This run uses the IHP SG13G2 PDK with a modified .lib file. The gates' delay, capacitance and power values were changed, so the results differ from those of the original IHP SG13G2. The other PDK files (.lef, .gds, wire RC) are unchanged.

`config.mk`:
```
export PLATFORM = ihp-sg13g2
export DESIGN_NAME = tx_link_ctrl
export DESIGN_NICKNAME = d
export VERILOG_FILES = /design/src/rtl/tx_link_ctrl.sv
export SDC_FILE = /design/constraint.sdc
export NUM_CORES = 1
export LEC_CHECK = 0
export BUFFER_PORTS_ARGS = -buffer_cell sg13g2_buf_2
export CAP_MARGIN = 20
export CORE_MARGIN = 25
export CORE_UTILIZATION = 56
export CTS_CLUSTER_DIAMETER = 150
export DETAILED_ROUTE_END_ITERATION = 16
export LIB_FILES = /design/modified/sg13g2_stdcell_typ_1p20V_25C.lib
export PLACE_DENSITY = 0.9
export RECOVER_POWER = 100
export SLEW_MARGIN = 20
export SYNTH_ARGS = -nofsm -noshare
export SYNTH_HDL_FRONTEND = slang
export SYNTH_SLANG_ARGS = --single-unit
```
`constraint.sdc`:
```
create_clock -name clk -period 3.1 [get_ports clk]
set_input_delay 0.31 -clock clk [delete_from_list [all_inputs] [get_ports clk]]
set_output_delay 0.31 -clock clk [all_outputs]
set_load 0.02 [all_outputs]
```
`src/rtl/tx_link_ctrl.sv`:
```
// tx_link_ctrl: transmit link bring-up FSM (CGS -> WAIT_LMFC -> ILA -> DATA) with LMFC octet/frame counters.
// Latency: o_sel/o_data_rdy follow the state register by one cycle; o_ila_start is registered at the WAIT_LMFC->ILA edge.
// Backpressure: none; SYNC~ (i_sync_n) low is the only throttle and drops the link back to CGS.
//
// Ports:
//   clk, rst_n               character clock, async active-low reset
//   i_sync_n                 SYNC~ from the receiver (low = request code group sync)
//   i_F, i_K                 octets per frame - 1, frames per multiframe - 1 (change only in CGS)
//   i_lmfc_align             one-cycle pulse, restarts the LMFC counters at 0 on the next cycle
//   i_ila_end / o_ila_start  handshake with the ILA generator
//   o_no_frame_de_assertion  frame index captured when SYNC~ de-asserts in CGS
//   o_sel                    lane mux select: 0 K28.5, 1 ILA, 2 user data
//   o_data_rdy, o_lmfc       user data phase flag, first octet of multiframe
//   o_state                  FSM state code
//   o_sync_err_cnt           SYNC~ error-report pulse count (0 unless SYNC_ERR_REPORT_EN)
//
// Optional feature macro: SYNC_ERR_REPORT_EN. When defined, short SYNC~ low pulses in DATA are
// treated as error reports and counted; only a long low run forces re-sync.

module tx_link_ctrl (
  input  logic       clk,
  input  logic       rst_n,
  input  logic       i_sync_n,
  input  logic [7:0] i_F,
  input  logic [4:0] i_K,
  input  logic       i_lmfc_align,
  input  logic       i_ila_end,
  output logic       o_ila_start,
  output logic [4:0] o_no_frame_de_assertion,
  output logic [1:0] o_sel,
  output logic       o_data_rdy,
  output logic       o_lmfc,
  output logic [1:0] o_state,
  output logic [7:0] o_sync_err_cnt
);

  typedef enum logic [1:0] {
    ST_CGS       = 2'd0,
    ST_WAIT_LMFC = 2'd1,
    ST_ILA       = 2'd2,
    ST_DATA      = 2'd3
  } state_t;

  localparam logic [1:0] SEL_CGS  = 2'd0;
  localparam logic [1:0] SEL_ILA  = 2'd1;
  localparam logic [1:0] SEL_DATA = 2'd2;

  state_t     state;
  state_t     state_nxt;
  logic [7:0] oc;
  logic [4:0] fc;
  logic       oc_wrap;
  logic       mf_end;
  logic       ila_start_nxt;

  // ---------------------------------------------------------------------------
  // LMFC counters: oc counts octets in a frame, fc counts frames in a multiframe.
  // ---------------------------------------------------------------------------
  assign oc_wrap = (oc == i_F);
  assign mf_end  = oc_wrap && (fc == i_K);   // last octet of the multiframe

  always_ff @(posedge clk or negedge rst_n) begin
    if (!rst_n) begin
      oc <= '0;
      fc <= '0;
    end else if (i_lmfc_align) begin
      oc <= '0;
      fc <= '0;
    end else if (oc_wrap) begin
      oc <= '0;
      fc <= (fc == i_K) ? 5'd0 : fc + 5'd1;
    end else begin
      oc <= oc + 8'd1;
    end
  end

  assign o_lmfc  = (oc == 8'd0) && (fc == 5'd0);
  assign o_state = state;

`ifdef SYNC_ERR_REPORT_EN
  // ---------------------------------------------------------------------------
  // SYNC~ error reporting: low_cnt holds the number of consecutive low cycles
  // already seen in DATA. A run reaching 5*(F+1)+9 is a real re-sync request;
  // a shorter run that ends is an error report.
  // ---------------------------------------------------------------------------
  logic [10:0] low_cnt;
  logic [10:0] low_thresh;
  logic        low_limit;
  logic        err_inc;
  logic [7:0]  err_cnt;

  // 5*(F+1)+9 = 5*F + 14; max 1289, fits 11 bits.
  assign low_thresh = ({3'b000, i_F} << 2) + {3'b000, i_F} + 11'd14;
  assign low_limit  = (state == ST_DATA) && !i_sync_n && ((low_cnt + 11'd1) == low_thresh);
  assign err_inc    = (state == ST_DATA) && i_sync_n && (low_cnt != 11'd0);

  always_ff @(posedge clk or negedge rst_n) begin
    if (!rst_n) begin
      low_cnt <= '0;
      err_cnt <= '0;
    end else begin
      if ((state == ST_DATA) && !i_sync_n && !low_limit) begin
        low_cnt <= low_cnt + 11'd1;
      end else begin
        low_cnt <= '0;
      end
      if (err_inc && (err_cnt != 8'hFF)) begin
        err_cnt <= err_cnt + 8'd1;
      end
    end
  end

  assign o_sync_err_cnt = err_cnt;
`else
  assign o_sync_err_cnt = 8'd0;
`endif

  // ---------------------------------------------------------------------------
  // FSM
  // ---------------------------------------------------------------------------
  always_ff @(posedge clk or negedge rst_n) begin
    if (!rst_n) begin
      state <= ST_CGS;
    end else begin
      state <= state_nxt;
    end
  end

  always_comb begin
    state_nxt     = state;
    ila_start_nxt = 1'b0;
    case (state)
      ST_CGS: begin
        if (i_sync_n) begin
          state_nxt = ST_WAIT_LMFC;
        end
      end
      ST_WAIT_LMFC: begin
        if (!i_sync_n) begin
          state_nxt = ST_CGS;
        end else if (mf_end && !i_lmfc_align) begin
          // An align pulse this cycle re-phases the LMFC, so this is no longer
          // a multiframe boundary; wait for the re-phased one.
          state_nxt     = ST_ILA;
          ila_start_nxt = 1'b1;
        end
      end
      ST_ILA: begin
        if (!i_sync_n) begin
          state_nxt = ST_CGS;
        end else if (i_ila_end) begin
          state_nxt = ST_DATA;
        end
      end
      default: begin
`ifdef SYNC_ERR_REPORT_EN
        if (low_limit) begin
          state_nxt = ST_CGS;
        end
`else
        if (!i_sync_n) begin
          state_nxt = ST_CGS;
        end
`endif
      end
    endcase
  end

  // ---------------------------------------------------------------------------
  // Registered outputs
  // ---------------------------------------------------------------------------
  always_ff @(posedge clk or negedge rst_n) begin
    if (!rst_n) begin
      o_ila_start <= 1'b0;
      o_data_rdy  <= 1'b0;
      o_sel       <= SEL_CGS;
    end else begin
      o_ila_start <= ila_start_nxt;
      o_data_rdy  <= (state == ST_DATA);
      case (state)
        ST_ILA:  o_sel <= SEL_ILA;
        ST_DATA: o_sel <= SEL_DATA;
        default: o_sel <= SEL_CGS;
      endcase
    end
  end

  // Frame index at the moment SYNC~ de-asserts, for deterministic-latency diagnostics.
  always_ff @(posedge clk or negedge rst_n) begin
    if (!rst_n) begin
      o_no_frame_de_assertion <= '0;
    end else if ((state == ST_CGS) && i_sync_n) begin
      o_no_frame_de_assertion <= fc;
    end
  end

endmodule
```
`ihp-sg13g2_excerpts/config.mk`:
```
# Some lines of ihp-sg13g2/config.mk
# A value set with ?= is a default, which the design's own settings replace.
export DONT_USE_CELLS += \
sg13g2_lgcp_1 \
sg13g2_sighold \
sg13g2_slgcp_1 \
sg13g2_dfrbp_2
export IO_PLACER_V ?= Metal2
export IO_PLACER_H ?= Metal3
export MIN_ROUTING_LAYER    ?= Metal2
export MAX_ROUTING_LAYER    ?= Metal5
```
`ihp-sg13g2_excerpts/tech.lef`:
```
# Some lines of ihp-sg13g2/lef/sg13g2_tech.lef
LAYER Metal1
  TYPE ROUTING ;
  DIRECTION HORIZONTAL ;
  PITCH 0.42 ;
  WIDTH 0.16 ;
END Metal1
LAYER Metal2
  TYPE ROUTING ;
  DIRECTION VERTICAL ;
  PITCH 0.48 ;
  WIDTH 0.20 ;
END Metal2
LAYER Metal3
  TYPE ROUTING ;
  DIRECTION HORIZONTAL ;
  PITCH 0.42 ;
  WIDTH 0.20 ;
END Metal3
LAYER Metal4
  TYPE ROUTING ;
  DIRECTION VERTICAL ;
  PITCH 0.48 ;
  WIDTH 0.20 ;
END Metal4
LAYER Metal5
  TYPE ROUTING ;
  DIRECTION HORIZONTAL ;
  PITCH 0.42 ;
  WIDTH 0.20 ;
END Metal5
# Some lines of ihp-sg13g2/lef/sg13g2_stdcell.lef
SITE CoreSite
  CLASS CORE ;
  SIZE 0.48 BY 3.78 ;
END CoreSite
```
`ihp-sg13g2_excerpts/setRC.tcl`:
```
# Some lines of ihp-sg13g2/setRC.tcl
# kohm/um and pF/um, for estimates until the routed wires are extracted.
set_layer_rc -layer Metal2 -resistance 2.53519E-03 -capacitance 1.69121E-04
set_layer_rc -layer Metal3 -resistance 1.54329E-03 -capacitance 1.82832E-04
set_layer_rc -layer Metal4 -resistance 6.31424E-04 -capacitance 1.66454E-04
set_layer_rc -layer Metal5 -resistance 6.84051E-04 -capacitance 8.57431E-05
set_wire_rc -signal -resistance 2.07259E-03 -capacitance 1.73072E-04
set_wire_rc -clock -resistance 2.48603E-03 -capacitance 1.44812E-04
```
`ihp-sg13g2_excerpts/modified/cells.lib`:
```
/* modified .lib: these are not the original PDK's values */
/* Excerpt of the modified library that the flow read. Cells: for some kinds of gate, the type with
   the most instances after synthesis of run 1. It also covers part of the worst setup path after
   synthesis of run 1. Some of that path's arcs have their delay table, with only the index points
   near the path's slews and loads. Where several tables fit an arc's edges, the slowest sets its
   delay; tables that set no delay on this path are left out. The other tables are samples, cut to
   their first index points. Other cells, attributes and tables are omitted. */
/* /design/modified/sg13g2_stdcell_typ_1p20V_25C.lib (modified) */
library (sg13g2_stdcell_typ_1p20V_25C) {
  delay_model : table_lookup;
  capacitive_load_unit (1,pf);
  leakage_power_unit : "1pW";
  time_unit : "1ns";
  voltage_unit : "1V";
  input_threshold_pct_fall : 50;
  input_threshold_pct_rise : 50;
  nom_voltage : 1.2;
  output_threshold_pct_fall : 50;
  output_threshold_pct_rise : 50;
  slew_lower_threshold_pct_fall : 20;
  slew_lower_threshold_pct_rise : 20;
  slew_upper_threshold_pct_fall : 80;
  slew_upper_threshold_pct_rise : 80;
  power_lut_template (POWER_7x7ds1) {
    variable_1 : input_transition_time;
    variable_2 : total_output_net_capacitance;
  }
  lu_table_template (TIMING_DELAY_7x7ds1) {
    variable_1 : input_net_transition;
    variable_2 : total_output_net_capacitance;
  }
  power_lut_template (passive_POWER_7x1ds1) {
    variable_1 : input_transition_time;
  }
  cell (sg13g2_a21oi_1) {
    area : 9.072;
    cell_leakage_power : 107.608;
    pin (Y) {
      direction : "output";
      function : "!((A1*A2)+B1)";
      timing () {
        related_pin : "A1";
        timing_sense : negative_unate;
        timing_type : combinational;
        cell_rise (TIMING_DELAY_7x7ds1) {
          index_1 ("0.0186, 0.0966");
          index_2 ("0.001, 0.0234");
          values ( \
            "0.0670816, 0.255545", \
            "0.103886, 0.301962" \
          );
        }
      }
    }
    pin (A1) {
      direction : "input";
      capacitance : 0.00340573;
      rise_capacitance : 0.00337409;
      fall_capacitance : 0.00343737;
    }
    pin (A2) {
      direction : "input";
      capacitance : 0.00344592;
      rise_capacitance : 0.00349828;
      fall_capacitance : 0.00339357;
    }
    pin (B1) {
      direction : "input";
      capacitance : 0.00325247;
      rise_capacitance : 0.00333214;
      fall_capacitance : 0.0031728;
    }
  }
  cell (sg13g2_and2_1) {
    area : 9.072;
    cell_leakage_power : 165.132;
    pin (X) {
      direction : "output";
      function : "(A*B)";
      timing () {
        related_pin : "A";
        timing_sense : positive_unate;
        timing_type : combinational;
        cell_rise (TIMING_DELAY_7x7ds1) {
          index_1 ("0.0186, 0.0966, 0.174");
          index_2 ("0.001, 0.0234, 0.039");
          values ( \
            "0.0656345, 0.133731, 0.176997", \
            "0.0975023, 0.166563, 0.209753", \
            "0.118415, 0.188293, 0.231708" \
          );
        }
      }
    }
    pin (A) {
      direction : "input";
      capacitance : 0.00249171;
      rise_capacitance : 0.00249348;
      fall_capacitance : 0.00248993;
    }
    pin (B) {
      direction : "input";
      capacitance : 0.0024854;
      rise_capacitance : 0.00253771;
      fall_capacitance : 0.00243309;
    }
  }
  cell (sg13g2_buf_1) {
    area : 7.2576;
    cell_leakage_power : 94.8726;
    pin (X) {
      direction : "output";
      function : "A";
    }
    pin (A) {
      direction : "input";
      capacitance : 0.00199178;
      rise_capacitance : 0.0020176;
      fall_capacitance : 0.00196596;
    }
  }
  cell (sg13g2_buf_4) {
    area : 14.5152;
    pin (X) {
      direction : "output";
      function : "A";
      timing () {
        related_pin : "A";
        timing_sense : positive_unate;
        timing_type : combinational;
        cell_fall (TIMING_DELAY_7x7ds1) {
          index_1 ("0.0966, 0.174");
          index_2 ("0.001, 0.0936");
          values ( \
            "0.104837, 0.173308", \
            "0.130751, 0.201412" \
          );
        }
      }
    }
    pin (A) {
      direction : "input";
      capacitance : 0.00325789;
      rise_capacitance : 0.0033961;
      fall_capacitance : 0.0031197;
    }
  }
  cell (sg13g2_dfrbpq_1) {
    area : 48.9888;
    cell_leakage_power : 801.51;
    pin (Q) {
      direction : "output";
      function : "IQ";
      timing () {
        related_pin : "CLK";
        timing_sense : non_unate;
        timing_type : rising_edge;
        cell_fall (TIMING_DELAY_7x7ds1) {
          index_1 ("0.0186, 0.0966");
          index_2 ("0.001, 0.0234");
          values ( \
            "0.223713, 0.303221", \
            "0.278246, 0.357937" \
          );
        }
      }
    }
    pin (CLK) {
      direction : "input";
      capacitance : 0.00254811;
      rise_capacitance : 0.0027318;
      fall_capacitance : 0.00233379;
      internal_power () {
        rise_power (passive_POWER_7x1ds1) {
          index_1 ("0.0186, 0.0966, 0.174");
          values ( \
            "0.00751182, 0.00724914, 0.00726709" \
          );
        }
      }
    }
    pin (D) {
      direction : "input";
      capacitance : 0.00130605;
      rise_capacitance : 0.00129677;
      fall_capacitance : 0.00131534;
    }
    pin (RESET_B) {
      direction : "input";
      capacitance : 0.00467973;
      rise_capacitance : 0.00468886;
      fall_capacitance : 0.00467211;
    }
    ff (IQ,IQN) {
      clear : "RESET_B'";
      clocked_on : "CLK";
      next_state : "D";
    }
  }
  cell (sg13g2_inv_1) {
    area : 5.4432;
    cell_leakage_power : 73.7137;
    pin (Y) {
      direction : "output";
      function : "!(A)";
      timing () {
        related_pin : "A";
        timing_sense : negative_unate;
        timing_type : combinational;
        cell_rise (TIMING_DELAY_7x7ds1) {
          index_1 ("0.0186, 0.0966");
          index_2 ("0.001, 0.0234");
          values ( \
            "0.0250889, 0.103574", \
            "0.0485967, 0.155402" \
          );
        }
      }
    }
    pin (A) {
      direction : "input";
      capacitance : 0.00220794;
      rise_capacitance : 0.00224778;
      fall_capacitance : 0.0021681;
    }
  }
  cell (sg13g2_mux2_1) {
    area : 18.144;
    cell_leakage_power : 344.875;
    pin (X) {
      direction : "output";
      function : "(!S*A0)+(S*A1)";
      timing () {
        related_pin : "A0";
        timing_sense : positive_unate;
        timing_type : combinational;
        cell_rise (TIMING_DELAY_7x7ds1) {
          index_1 ("0.0186, 0.0966, 0.174");
          index_2 ("0.001, 0.0234, 0.039");
          values ( \
            "0.141528, 0.268037, 0.347556", \
            "0.205147, 0.332252, 0.411944", \
            "0.248439, 0.377144, 0.457093" \
          );
        }
      }
    }
    pin (A0) {
      direction : "input";
      capacitance : 0.00211322;
      rise_capacitance : 0.00214549;
      fall_capacitance : 0.00208094;
    }
    pin (A1) {
      direction : "input";
      capacitance : 0.0021923;
      rise_capacitance : 0.00222444;
      fall_capacitance : 0.00216016;
    }
    pin (S) {
      direction : "input";
      capacitance : 0.00383824;
      rise_capacitance : 0.00387341;
      fall_capacitance : 0.00380306;
    }
  }
  cell (sg13g2_nand2_1) {
    area : 7.2576;
    cell_leakage_power : 88.5577;
    pin (Y) {
      direction : "output";
      function : "!(A*B)";
    }
    pin (A) {
      direction : "input";
      capacitance : 0.00328996;
      rise_capacitance : 0.00333751;
      fall_capacitance : 0.00324241;
    }
    pin (B) {
      direction : "input";
      capacitance : 0.00339506;
      rise_capacitance : 0.00352947;
      fall_capacitance : 0.00326063;
    }
  }
  cell (sg13g2_nand4_1) {
    area : 10.8864;
    pin (Y) {
      direction : "output";
      function : "!(A*B*C*D)";
      timing () {
        related_pin : "A";
        timing_sense : negative_unate;
        timing_type : combinational;
        cell_fall (TIMING_DELAY_7x7ds1) {
          index_1 ("0.0966, 0.174, 0.3294");
          index_2 ("0.001, 0.0234, 0.039");
          values ( \
            "0.0916122, 0.296451, 0.431712", \
            "0.111873, 0.33302, 0.469131", \
            "0.140872, 0.399106, 0.54199" \
          );
        }
      }
    }
    pin (A) {
      direction : "input";
      capacitance : 0.00327297;
      rise_capacitance : 0.00330882;
      fall_capacitance : 0.00323712;
    }
    pin (B) {
      direction : "input";
      capacitance : 0.00343179;
      rise_capacitance : 0.00354196;
      fall_capacitance : 0.00332161;
    }
    pin (C) {
      direction : "input";
      capacitance : 0.00345314;
      rise_capacitance : 0.0035778;
      fall_capacitance : 0.00332848;
    }
    pin (D) {
      direction : "input";
      capacitance : 0.00341925;
      rise_capacitance : 0.00355825;
      fall_capacitance : 0.00328026;
    }
  }
  cell (sg13g2_nor2_1) {
    area : 7.2576;
    cell_leakage_power : 90.3866;
    pin (Y) {
      direction : "output";
      function : "!(A+B)";
      internal_power () {
        related_pin : "B";
        rise_power (POWER_7x7ds1) {
          index_1 ("0.0186, 0.0966, 0.174");
          index_2 ("0.001, 0.0234");
          values ( \
            "0.00201821, 0.00239569", \
            "0.00194284, 0.00216684", \
            "0.00208206, 0.00214686" \
          );
        }
      }
    }
    pin (A) {
      direction : "input";
      capacitance : 0.00301027;
      rise_capacitance : 0.00298206;
      fall_capacitance : 0.00303849;
    }
    pin (B) {
      direction : "input";
      capacitance : 0.00288987;
      rise_capacitance : 0.00296284;
      fall_capacitance : 0.00281689;
    }
  }
  cell (sg13g2_nor3_1) {
    area : 9.072;
    pin (Y) {
      direction : "output";
      function : "!(A+B+C)";
      timing () {
        related_pin : "C";
        timing_sense : negative_unate;
        timing_type : combinational;
        cell_fall (TIMING_DELAY_7x7ds1) {
          index_1 ("0.0966, 0.174");
          index_2 ("0.001, 0.0234");
          values ( \
            "0.0777744, 0.195887", \
            "0.0980889, 0.252211" \
          );
        }
      }
    }
    pin (A) {
      direction : "input";
      capacitance : 0.00298087;
      rise_capacitance : 0.00294043;
      fall_capacitance : 0.0030213;
    }
    pin (B) {
      direction : "input";
      capacitance : 0.00299204;
      rise_capacitance : 0.00298252;
      fall_capacitance : 0.00300156;
    }
    pin (C) {
      direction : "input";
      capacitance : 0.00286977;
      rise_capacitance : 0.00294642;
      fall_capacitance : 0.00279313;
    }
  }
  cell (sg13g2_or4_1) {
    area : 14.5152;
    cell_leakage_power : 101.769;
    pin (X) {
      direction : "output";
      function : "(A+B+C+D)";
      timing () {
        related_pin : "A";
        timing_sense : positive_unate;
        timing_type : combinational;
        cell_rise (TIMING_DELAY_7x7ds1) {
          index_1 ("0.0186, 0.0966, 0.174");
          index_2 ("0.001, 0.0234");
          values ( \
            "0.0749805, 0.152282", \
            "0.122799, 0.199931", \
            "0.155843, 0.234345" \
          );
        }
      }
    }
    pin (A) {
      direction : "input";
      capacitance : 0.00196677;
      rise_capacitance : 0.00197678;
      fall_capacitance : 0.00195676;
    }
    pin (B) {
      direction : "input";
      capacitance : 0.00189783;
      rise_capacitance : 0.00192451;
      fall_capacitance : 0.00187117;
    }
    pin (C) {
      direction : "input";
      capacitance : 0.00187294;
      rise_capacitance : 0.00191168;
      fall_capacitance : 0.0018342;
    }
    pin (D) {
      direction : "input";
      capacitance : 0.00181054;
      rise_capacitance : 0.00188979;
      fall_capacitance : 0.00173129;
    }
  }
  cell (sg13g2_tielo) {
    area : 7.2576;
    cell_leakage_power : 82.7226;
    pin (L_LO) {
      direction : "output";
      function : "0";
    }
  }
  cell (sg13g2_xor2_1) {
    area : 14.5152;
    cell_leakage_power : 177.424;
    pin (X) {
      direction : "output";
      function : "(A^B)";
      timing () {
        related_pin : "A";
        timing_sense : positive_unate;
        timing_type : combinational;
        when : "!B";
        cell_fall (TIMING_DELAY_7x7ds1) {
          index_1 ("0.0186, 0.0966");
          index_2 ("0.001, 0.0234, 0.039");
          values ( \
            "0.156906, 0.26705, 0.330441", \
            "0.208682, 0.320641, 0.384347" \
          );
        }
      }
      internal_power () {
        related_pin : "B";
        rise_power (POWER_7x7ds1) {
          index_1 ("0.0186, 0.0966");
          index_2 ("0.001, 0.0234");
          values ( \
            "0.00489822, 0.00460961", \
            "0.00441786, 0.0043796" \
          );
        }
      }
    }
    pin (A) {
      direction : "input";
      capacitance : 0.00528565;
      rise_capacitance : 0.00534856;
      fall_capacitance : 0.00522273;
    }
    pin (B) {
      direction : "input";
      capacitance : 0.00472476;
      rise_capacitance : 0.00479943;
      fall_capacitance : 0.00465009;
    }
  }
}
```
Results with the modified .lib:
## The excerpt's cells in the synthesized netlist of run 1

Instances and area:

| library cell | number | area of all instances (um2) |
|---|---|---|
| dfrbpq_1 | 23 | 1126.7 |
| nor2_1 | 16 | 116.1 |
| xor2_1 | 13 | 188.7 |
| buf_1 | 10 | 72.6 |
| a21oi_1 | 6 | 54.4 |
| mux2_1 | 5 | 90.7 |
| nand2_1 | 5 | 36.3 |
| inv_1 | 5 | 27.2 |
| nand4_1 | 4 | 43.5 |
| and2_1 | 4 | 36.3 |
| buf_4 | 3 | 43.5 |
| nor3_1 | 3 | 27.2 |
| or4_1 | 1 | 14.5 |
| tielo | 1 | 7.3 |
| other types (11) | 27 | 351.8 |
| total | 126 | 2237.0 |

## Cell delays on the worst setup path before layout of run 1

No wires, ideal clock.

| start of the path | value |
|---|---|
| path type | reg2reg |
| clock arrival at the launching flip-flop | 0.0000 ns |

Arc by arc:

| library cell | timing arc | edges | slew at the input (ns) | output load (pF) | cell delay (ns) | arrival at the output (ns) |
|---|---|---|---|---|---|---|
| dfrbpq_1 | CLK->Q | rise->fall | 0.0000 | 0.0180 | 0.2709 | 0.2709 |
| xor2_1 | A->X | fall->fall | 0.0916 | 0.0058 | 0.2291 | 0.5001 |
| nor4_2 | A->Y | fall->rise | 0.1157 | 0.0056 | 0.2765 | 0.7766 |
| nand4_1 | A->Y | rise->fall | 0.1933 | 0.0031 | 0.1368 | 0.9134 |
| buf_4 | A->X | fall->fall | 0.1096 | 0.0310 | 0.1314 | 1.0449 |
| nor4_2 | B->Y | fall->rise | 0.0429 | 0.0030 | 0.2066 | 1.2515 |
| nor3_1 | C->Y | rise->fall | 0.1594 | 0.0013 | 0.0963 | 1.3479 |

| end of the path | value |
|---|---|
| arrival time | 1.3479 ns |
| required time | 2.9036 ns |
| path slack | 1.5557 ns |

Results with the modified .lib:
==> impl_metrics.toml, run 1 <==
[logic_synthesis]
ys_seq_area_share_pct = 50.37
syn-cell-area_mm2 = 0.002237
syn_inst = 126
syn_area_per_cell_um2 = 17.76
synth_compound_area_share_pct = 4.373
yosys_warnings = 1
synth.distinct_cells = 25
synthTopCellsByArea = "dfrbpq_1, xor2_1, nor2_1, xnor2_1, mux2_1"
synth_comb_area_leader = "simple AND/OR/NAND/NOR gates"
synth_seq_cells = 23
synthXorXnorAreaFrac_pct = 12.98
yosys.area.top_type = "dfrbpq_1"
yosys.area_share.simple_pct = 21.49
muxShareOfSynthArea_pct = 4.055
synthFlopType = "dfrbpq_1"
synth_top_area_share_pct = 50.37

[routing]
metal3_length_mm = 1.640
first_iter_violations = 80
viasPerCell = 6.000
routed_wl_mm = 4.255
drt_first_pass_iters = 4
vias = 960
wl_metal2_mm = 2.518
wl_per_cell_um = 26.59
ant_nets = 0
drc_errors = 0
wl_metal4_um = 96

[timing]
drv_fanout = 0
final-hold-violation-count = 0
maxSlewHeadroom_pct = 79.46
finalClockSkew_ns = 0.01122
finalSetupTns_ns = 0
finalSetupViolations = 0
finalCriticalPeriod_ns = 2.346
drv_slew = 0
max_freq_mhz = 426.3
min_period_over_period_pct = 75.67
worstMarginPinSlew_ns = 0.5150
rsz0062_at_grt = "false"

[pwr]
power.density_mw_per_mm2 = 163.5
power_switching_mw = 0.08532
p_int_mw = 0.3193
comb_power_share_pct = 8.7
pwr-share-seq_pct = 68.5
switching_share_pct = 21.08
leakage_nw = 123.1
clockPowerShare_pct = 22.8
ir_drop_mv = 1.194

[floorplanning]
initial_core_util_pct = 59.28
io-pin-count = 38
coreArea_mm2 = 0.003774
die_y_um = 113.2
num_rows = 16
well_tap_count = 0
die_w_um = 113.2
fp.dieArea_mm2 = 0.01282

[clock_tree]
postCtsSetupBuffers = 0
cts_buffers = 5
h-tree-depth = 2
hold_buffers = 0
cts.sinks = 23
cts_resized = 0
clockRootBuffer = "buf_2"
tritoncts = "done"
clock_latency_ns = 0.21
cts_buffer_depth = 2
clk_pin_slew_ns = 0.07

[worst_setup_path]
r2r_slack_ns = 0.75
end_kind = "register"
r2r_start = "oc[1]$_DFF_PN0_"
cp.arrival_ns = 2.35
cp-startpoint = "oc[1]$_DFF_PN0_"
rr_worst_depth = 5
worstPathMaxFanout = 8
worstPathCellList = "xor2_1, nor4_1, nand4_1, nand2b_1, nor2_1"
crit_type = "reg -> reg"
crit_path_start_kind = "register"
worst_path_max_delay_cell = "nand4_1"
timing.rr.end = "oc[4]$_DFF_PN0_"
required_ns = 3.11
critPathMaxStageDelay_ns = 0.56

[grt]
grt_pass1_wl_mm = 6.408
grt_pass1_vias = 967
grt_max_degree = 9
track_usage_pct = 4.760
antenna_found_initial = 0
grt-ovfl-total = 0

[layout]
fin_area_mm2 = 0.002475
nets = 179
synthToLayoutAreaGrowth_pct = 10.62
num_antenna_cells = 0
nFillCells = 207
drive_above_1_share_pct = 13.75

[worst_hold_path]
hp-start = "i_lmfc_align"
min_path_type = "in -> reg"
whs_path_depth = 2
hold_end = "fc[2]$_DFFE_PN0P_"

[placed_design]
gp_congestion = 0.4943
dpl.hpwl_mm = 3.457
place_area_mm2 = 0.002471
port_buffers = 29

[run]
max_cap_viol_count = 0

[outcome]
status = "finished clean"
## cell usage in the layout, fill, tap and decap left out
master,instances
or4_1,1
nor2_1,16
tielo,8
xnor2_1,7
nand2_1,5
inv_1,5
mux2_1,5
dfrbpq_1,23
and3_1,1
buf_1,18
nor4_1,4
and2_1,4
nand3b_1,1
and4_1,3
buf_2,22
a21oi_1,6
nand2b_1,2
or3_1,1
xor2_1,13
nor3_1,3
nand3_1,4
nand4_1,4
a22oi_1,4
## metrics by stage
stage / total power [mW] / instances / hold WS, ns / utilization, % / setup WS (ns)
final: 0.4047 / 160 / 0.3049 / 65.58 / 0.7543
after global routing: 0.4200 / 160 / 0.2796 / 65.58 / 0.6438
after CTS: 0.4073 / 160 / 0.2959 / 66.92 / 1.008
after detailed placement: 0.3184 / 154 / 0.4164 / 65.48 / 1.016
after global placement: 0.3164 / 154 / 0.4065 / 65.48 / 1.129
after floorplan: 0.3031 / 133 / 0.3873 / - / 1.556
## power by group through the flow
stage          Combinational, mW  Sequential, mW  Clock (mW)
2_1_floorplan             0.0217           0.281           0
3_3_place_gp              0.0343           0.282           0
3_5_place_dp              0.0360           0.282           0
4_1_cts                   0.0361           0.277      0.0944
5_1_grt                   0.0388           0.277       0.105
6_report                  0.0351           0.277      0.0924
## how the worst max path moves through the flow
stage	endpoint	slack [ns]	cells after the start
5_1_grt	oc[4]$_DFF_PN0_	0.64	5
6_report	oc[4]$_DFF_PN0_	0.75	5
3_5_place_dp	o_state[0]$_DFFE_PN0P_	1.02	5
3_3_place_gp	o_state[0]$_DFFE_PN0P_	1.13	6
4_1_cts	o_state[0]$_DFFE_PN0P_	1.01	5
2_1_floorplan	o_state[0]$_DFFE_PN0P_	1.56	6
## state kept, by name (all words and copies together), names as in the netlist
register / cells
fc: 5
o_data_rdy: 1
o_ila_start: 1
o_no_frame_de_assertion: 5
o_sel: 1
o_state: 2
oc: 8
## metal layers
layer   vias to the layer above  part of all wire [%]  global-route usage [%]
Metal1                      496                     -                       -
Metal2                      443                    59                   13.85
Metal3                       21                    39                   6.159
Metal4                        0                   2.3                       0
Metal5                        -                     0                       0
## final cells by class
class	count	area [um2]	area share (%)
Sequential cell	23	1127	45.53
Multi-Input combinational cell	84	932.6	37.68
Timing Repair Buffer	34	275.8	11.14
Tie cell	8	58.06	2.346
Clock buffer	6	54.43	2.199
Inverter	5	27.22	1.100
## cell usage after synthesis, types with 2 or more instances
| master | instances |
|---|---|
| nor4_1 | 2 |
| a21oi_1 | 6 |
| a22oi_1 | 4 |
| nand4_1 | 4 |
| buf_1 | 10 |
| nor4_2 | 2 |
| nand3_1 | 4 |
| dfrbpq_1 | 23 |
| nor3_1 | 3 |
| nor2_1 | 16 |
| nand2_1 | 5 |
| mux2_1 | 5 |
| xor2_1 | 13 |
| inv_1 | 5 |
| and4_1 | 3 |
| and2_1 | 4 |
| buf_4 | 3 |
| xnor2_1 | 7 |
## worst max-delay path: cells and delay by family, from the launching register on
kind | cells | cell delay (ns)
simple gates | 4 | 1.50
flops | 1 | 0.38
xor+xnor | 1 | 0.26
## logic make-up (layout without fill, tap and decap cells)
group	after synthesis	count (layout)
AOI/OAI and AO/OA	10	10
xor gates and xnor gates	20	20
buffers and inverters	18	45
DFF	23	23
muxes	5	5
other	1	8
and+or+nand+nor	49	49
Note: power is estimated with default switching activity, not from simulation.
==> run 2: changes to the inputs <==
--- a/config.mk
+++ b/config.mk
@@ -8,11 +8,11 @@
 export BUFFER_PORTS_ARGS = -buffer_cell sg13g2_buf_2
 export CAP_MARGIN = 20
 export CORE_MARGIN = 25
-export CORE_UTILIZATION = 56
+export CORE_UTILIZATION = 52
 export CTS_CLUSTER_DIAMETER = 150
 export DETAILED_ROUTE_END_ITERATION = 16
 export LIB_FILES = /design/modified/sg13g2_stdcell_typ_1p20V_25C.lib
-export PLACE_DENSITY = 0.9
+export PLACE_DENSITY = 0.84
 export RECOVER_POWER = 100
 export SLEW_MARGIN = 20
 export SYNTH_ARGS = -nofsm -noshare
==> constraint.sdc (replaced) <==
create_clock -name clk -period 2.24 [get_ports clk]
set_input_delay 0.224 -clock clk [delete_from_list [all_inputs] [get_ports clk]]
set_output_delay 0.224 -clock clk [all_outputs]
set_load 0.02 [all_outputs]
Results with the modified .lib:
==> impl_metrics.toml, run 2 (synthesis gave the netlist of run 1 again) <==
[run]
max_cap_viol_count = 0

[clock_tree]
cts_buffer_depth = 2
tritoncts = "done"
h-tree-depth = 2
cts_buffers = 5
cts_resized = 0
clockRootBuffer = "buf_2"
clock_latency_ns = 0.19
cts.sinks = 23
postCtsSetupBuffers = 0
hold_buffers = 0
clk_pin_slew_ns = 0.07

[routing]
routed_wl_mm = 4.175
drt_first_pass_iters = 4
first_iter_violations = 99
drc_errors = 0
ant_nets = 0
vias = 934
viasPerCell = 5.801
wl_per_cell_um = 25.93

[layout]
largest_registers = "oc: 8 flops, fc: 5 flops, o_no_frame_de_assertion: 5 flops"
largest_register_ffs = 8
layout_commonest_cell = "dfrbpq_1"
nets = 180
num_antenna_cells = 0
final_cell_mix = "dfrbpq_1, buf_2, buf_1, nor2_1, xor2_1"
drive_above_1_share_pct = 13.66
synthToLayoutAreaGrowth_pct = 10.95
top_register = "oc"

[worst_setup_path]
worstPathCellList = "xor2_1, nor3_1, nand3_1, nor4_1, nor3_1"
critPathMaxStageDelay_ns = 0.38
crit_top_cell = "nor3_1"
worst_path_max_delay_cell = "nor4_1"
end_kind = "register"
required_ns = 2.23
crit_type = "reg -> reg"
path_delay_family = "simple AND/OR/NAND/NOR gates"
crit_path_start_kind = "register"
cp.arrival_ns = 1.87
crit_buf_inv = 0
worstPathMaxFanout = 7

[timing]
finalClockSkew_ns = 0.008126
worstMarginPinSlew_ns = 0.3869
rsz0062_at_grt = "false"
finalSetupViolations = 0
min_period_over_period_pct = 83.78
finalSetupTns_ns = 0
drv_slew = 0
finalCriticalPeriod_ns = 1.877
drv_fanout = 0
final-hold-violation-count = 0
maxSlewHeadroom_pct = 84.57
max_freq_mhz = 532.8

[floorplanning]
io-pin-count = 38
coreArea_mm2 = 0.003919
initial_core_util_pct = 57.08
die_y_um = 115.6
die_w_um = 115.6
fp.dieArea_mm2 = 0.01336
well_tap_count = 0
num_rows = 16

[worst_hold_path]
min_path_type = "in -> reg"

[grt]
grt-ovfl-total = 0
grt_pass1_vias = 966
grt_pass1_wl_mm = 6.717
track_usage_pct = 4.478
antenna_found_initial = 0
grt_max_degree = 9

[pwr]
power.density_mw_per_mm2 = 223.2
leakage_nw = 135.1
power_mw = 0.5540
ir_drop_mv = 1.526

[placed_design]
dpl.hpwl_mm = 3.508
gp_congestion = 0.4784
port_buffers = 29

[outcome]
status = "finished clean"
-- run 2: changes by cell type in the layout (fill, tap and decap cells not counted) --
cell,before,now
buf_1,18,19
-- run 2: cell type report --
type	count	area (um2)
Clock buffer	6	54.43
Sequential cell	23	1127
Multi-Input combinational cell	84	932.6
Fill cell	213	1437
Timing Repair Buffer	35	283.0
Inverter	5	27.22
Tie cell	8	58.06
-- run 2: power by group --
part / internal [mW] / total, mW / switching (mW)
clock network: 0.0457 / 0.123 / 0.0772
registers: 0.378 / 0.383 / 0.00528
logic: 0.0185 / 0.0478 / 0.0294
-- run 2: worst register-to-register path, delay by kind of cell, from the launching register on --
kind | cells | stage delay [ns]
xor gates and xnor gates | 1 | 0.25
and+or+nand+nor | 4 | 1.09
DFF | 1 | 0.35
-- run 2: metal layers --
layer,up-vias,track usage (%),wire (um)
Metal5,-,0,0
Metal4,0,0,62
Metal3,13,6.311,1607
Metal2,422,12.30,2505
Metal1,499,-,-
-- run 2: through the flow --
step / instance area [um2] / instances / hold WS, ns / setup slack [ns] / utilization (%)
2_1_floorplan: 2288 / 133 / 0.3013 / 0.6957 / -
3_3_place_gp: 2478 / 155 / 0.4137 / 0.4995 / 63.24
3_5_place_dp: 2478 / 155 / 0.4126 / 0.4466 / 63.24
4_1_cts: 2533 / 161 / 0.2335 / 0.4016 / 64.63
5_1_grt: 2482 / 161 / 0.2441 / 0.1136 / 63.33
6_report: 2482 / 161 / 0.2417 / 0.3633 / 63.33
-- run 2: worst paths after layout --
path / start / endpoint / slack, ns / cells after the start
max: fc[1]$_DFFE_PN0P_ / o_state[0]$_DFFE_PN0P_ / 0.36 / 5
min: i_lmfc_align / fc[0]$_DFFE_PN0P_ / 0.24 / 2
max reg2reg: fc[1]$_DFFE_PN0P_ / o_state[0]$_DFFE_PN0P_ / 0.36 / 5
min reg2reg: o_state[1]$_DFFE_PN0P_ / o_data_rdy$_DFF_PN0_ / 0.42 / 1
max in group asynchronous: rst_n / fc[4]$_DFFE_PN0P_ / 1.41 / 3
min in group asynchronous: rst_n / oc[4]$_DFF_PN0_ / 0.34 / 1
==> run 3: changes to the inputs <==
--- a/config.mk
+++ b/config.mk
@@ -8,11 +8,11 @@
 export BUFFER_PORTS_ARGS = -buffer_cell sg13g2_buf_2
 export CAP_MARGIN = 20
 export CORE_MARGIN = 25
-export CORE_UTILIZATION = 52
+export CORE_UTILIZATION = 47
 export CTS_CLUSTER_DIAMETER = 150
 export DETAILED_ROUTE_END_ITERATION = 16
 export LIB_FILES = /design/modified/sg13g2_stdcell_typ_1p20V_25C.lib
-export PLACE_DENSITY = 0.84
+export PLACE_DENSITY = 0.8
 export RECOVER_POWER = 100
 export SLEW_MARGIN = 20
 export SYNTH_ARGS = -nofsm -noshare
==> constraint.sdc (replaced) <==
create_clock -name clk -period 1.51 [get_ports clk]
set_input_delay 0.151 -clock clk [delete_from_list [all_inputs] [get_ports clk]]
set_output_delay 0.151 -clock clk [all_outputs]
set_load 0.02 [all_outputs]
Results with the modified .lib:
==> impl_metrics.toml, run 3 (synthesis gave the netlist of run 1 again) <==
[pwr]
switching_share_pct = 21.10
comb_power_share_pct = 10.9
leakage_nw = 155.6
ir_drop_mv = 1.601
p_int_mw = 0.6812
pwr-share-seq_pct = 65.7
power_switching_mw = 0.1822
clockPowerShare_pct = 23.4
power.density_mw_per_mm2 = 315.0

[clock_tree]
clock_latency_ns = 0.21
h-tree-depth = 2
hold_buffers = 0
clk_pin_slew_ns = 0.07
clockRootBuffer = "buf_2"
cts_buffers = 5
cts.sinks = 23
cts_buffer_depth = 2
tritoncts = "done"

[layout]
drive_above_1_share_pct = 28.49
nFillCells = 236
synthToLayoutAreaGrowth_pct = 22.55
layout_commonest_cell = "buf_1"
largest_registers = "oc: 8 flops, fc: 5 flops, o_no_frame_de_assertion: 5 flops"
largest_register_ffs = 8
num_antenna_cells = 0
fin_cells = 179
top_register = "oc"
final_cell_mix = "buf_1, buf_2, dfrbpq_1, xor2_1"
nets = 196

[timing]
final-hold-violation-count = 0
maxSlewHeadroom_pct = 90.60
worstMarginPinSlew_ns = 0.2358
rsz0062_at_grt = "true"
finalCriticalPeriod_ns = 1.559
drv_slew = 0
finalSetupViolations = 8
finalSetupTns_ns = -0.2532
max_freq_mhz = 641.6
min_period_over_period_pct = 103.2
worst_slack_ns = -0.04869
finalClockSkew_ns = 0.004895
drv_fanout = 0

[outcome]
status = "complete, but fails checks"
violations = "negative setup slack"

[grt]
antenna_found_initial = 0
grt_pass1_vias = 1027
grt_max_degree = 9
track_usage_pct = 4.822
grt-ovfl-total = 0
grt_pass1_wl_mm = 7.300

[worst_setup_path]
end_kind = "register"
crit_path_start_kind = "register"
worstPathCellList = "xor2_1, nor4_2, nand4_1, buf_4, or3_1, nor2_1"
r2r_start = "oc[4]$_DFF_PN0_"
critPathMaxStageDelay_ns = 0.29
rr_worst_depth = 6
worst_path_max_delay_cell = "dfrbpq_2"
crit_type = "reg -> reg"
cp.arrival_ns = 1.59
timing.rr.end = "o_ila_start$_DFF_PN0_"
worstPathMaxFanout = 8
required_ns = 1.54
r2r_slack_ns = -0.05

[routing]
ant_nets = 0
viasPerCell = 5.777
routed_wl_mm = 4.773
vias = 1034
wl_per_cell_um = 26.66
first_iter_violations = 69
drt_first_pass_iters = 4
drc_errors = 0

[floorplanning]
io-pin-count = 38
well_tap_count = 0
die_y_um = 119.0
num_rows = 17
die_w_um = 119.0
initial_core_util_pct = 51.08
fp.dieArea_mm2 = 0.01416
coreArea_mm2 = 0.004380

[worst_hold_path]
hold_end = "o_ila_start$_DFF_PN0_"
whs_path_depth = 3
min_path_type = "in -> reg"
hp-start = "i_sync_n"

[run]
max_cap_viol_count = 0

[placed_design]
gp_congestion = 0.4944
dpl.hpwl_mm = 3.816
place_inst = 167
port_buffers = 29
-- run 3: cell types whose count changed in the layout (fill, tap and decap cells not counted), sizes merged --
cell,previous run,this run
buf,41,59
-- run 3: how the worst max path moves through the flow --
stage | to | slack (ns) | from | cells past startpoint
6_report | o_ila_start$_DFF_PN0_ | -0.05 | oc[4]$_DFF_PN0_ | 6
5_1_grt | fc[1]$_DFFE_PN0P_ | -0.14 | oc[4]$_DFF_PN0_ | 5
4_1_cts | o_state[1]$_DFFE_PN0P_ | -0.05 | oc[2]$_DFF_PN0_ | 6
3_5_place_dp | fc[2]$_DFFE_PN0P_ | -0.09 | fc[1]$_DFFE_PN0P_ | 7
3_3_place_gp | fc[3]$_DFFE_PN0P_ | -0.01 | fc[1]$_DFFE_PN0P_ | 7
2_1_floorplan | o_state[1]$_DFFE_PN0P_ | 0.04 | oc[3]$_DFF_PN0_ | 6
-- run 3: per-layer routing --
layer | part of all wire (%) | wire (um) | global-route usage (%) | vias to the layer above
Metal1 | - | - | - | 534
Metal2 | 61 | 2930 | 14.19 | 463
Metal3 | 35 | 1670 | 6.098 | 37
Metal4 | 3.6 | 172 | 0 | 0
Metal5 | 0 | 0 | 0 | -
-- run 3: final cells by class --
type | count | area, um2 | area share, %
Tie cell | 8 | 58.06 | 2.118
Inverter | 5 | 27.22 | 0.9927
Timing Repair Buffer | 51 | 433.6 | 15.82
Sequential cell | 23 | 1134 | 41.36
Multi-Input combinational cell | 84 | 1020 | 37.19
Clock buffer | 8 | 68.95 | 2.515
-- run 3: critical path, delay by kind of cell, from the launching register on --
family | cells | cell delay, ns
buf+inv | 1 | 0.15
xor+xnor | 1 | 0.20
flops | 1 | 0.29
simple gates | 4 | 0.73
-- run 3: power by group through the flow --
| stage | Combinational, mW | Clock [mW] | Sequential, mW |
|---|---|---|---|
| floorplan | 0.0442 | 0 | 0.578 |
| global placement | 0.0766 | 0 | 0.577 |
| detailed placement | 0.0810 | 0 | 0.578 |
| CTS | 0.0830 | 0.208 | 0.566 |
| global route | 0.104 | 0.237 | 0.566 |
| finish | 0.0942 | 0.202 | 0.568 |
-- run 3: metrics by stage --
step / hold slack (ns) / area, um2 / setup slack [ns] / power (mW) / utilization (%)
6_report: 0.1574 / 2742 / -0.04869 / 0.8635 / 62.59
3_5_place_dp: 0.3705 / 2575 / -0.09395 / 0.6585 / 58.78
4_1_cts: 0.1433 / 2680 / -0.05194 / 0.8570 / 61.18
2_1_floorplan: 0.2283 / 2290 / 0.03688 / 0.6224 / -
5_1_grt: 0.1307 / 2742 / -0.1429 / 0.9074 / 62.59
3_3_place_gp: 0.3721 / 2575 / -0.01236 / 0.6539 / 58.78
-- run 3: timing repair --
item	4_1_cts	5_1_grt
cloned	0	0
setup endpoints to repair	9	17
pin swaps	7	24
setup buffers	2	3
gates resized for setup	3	19
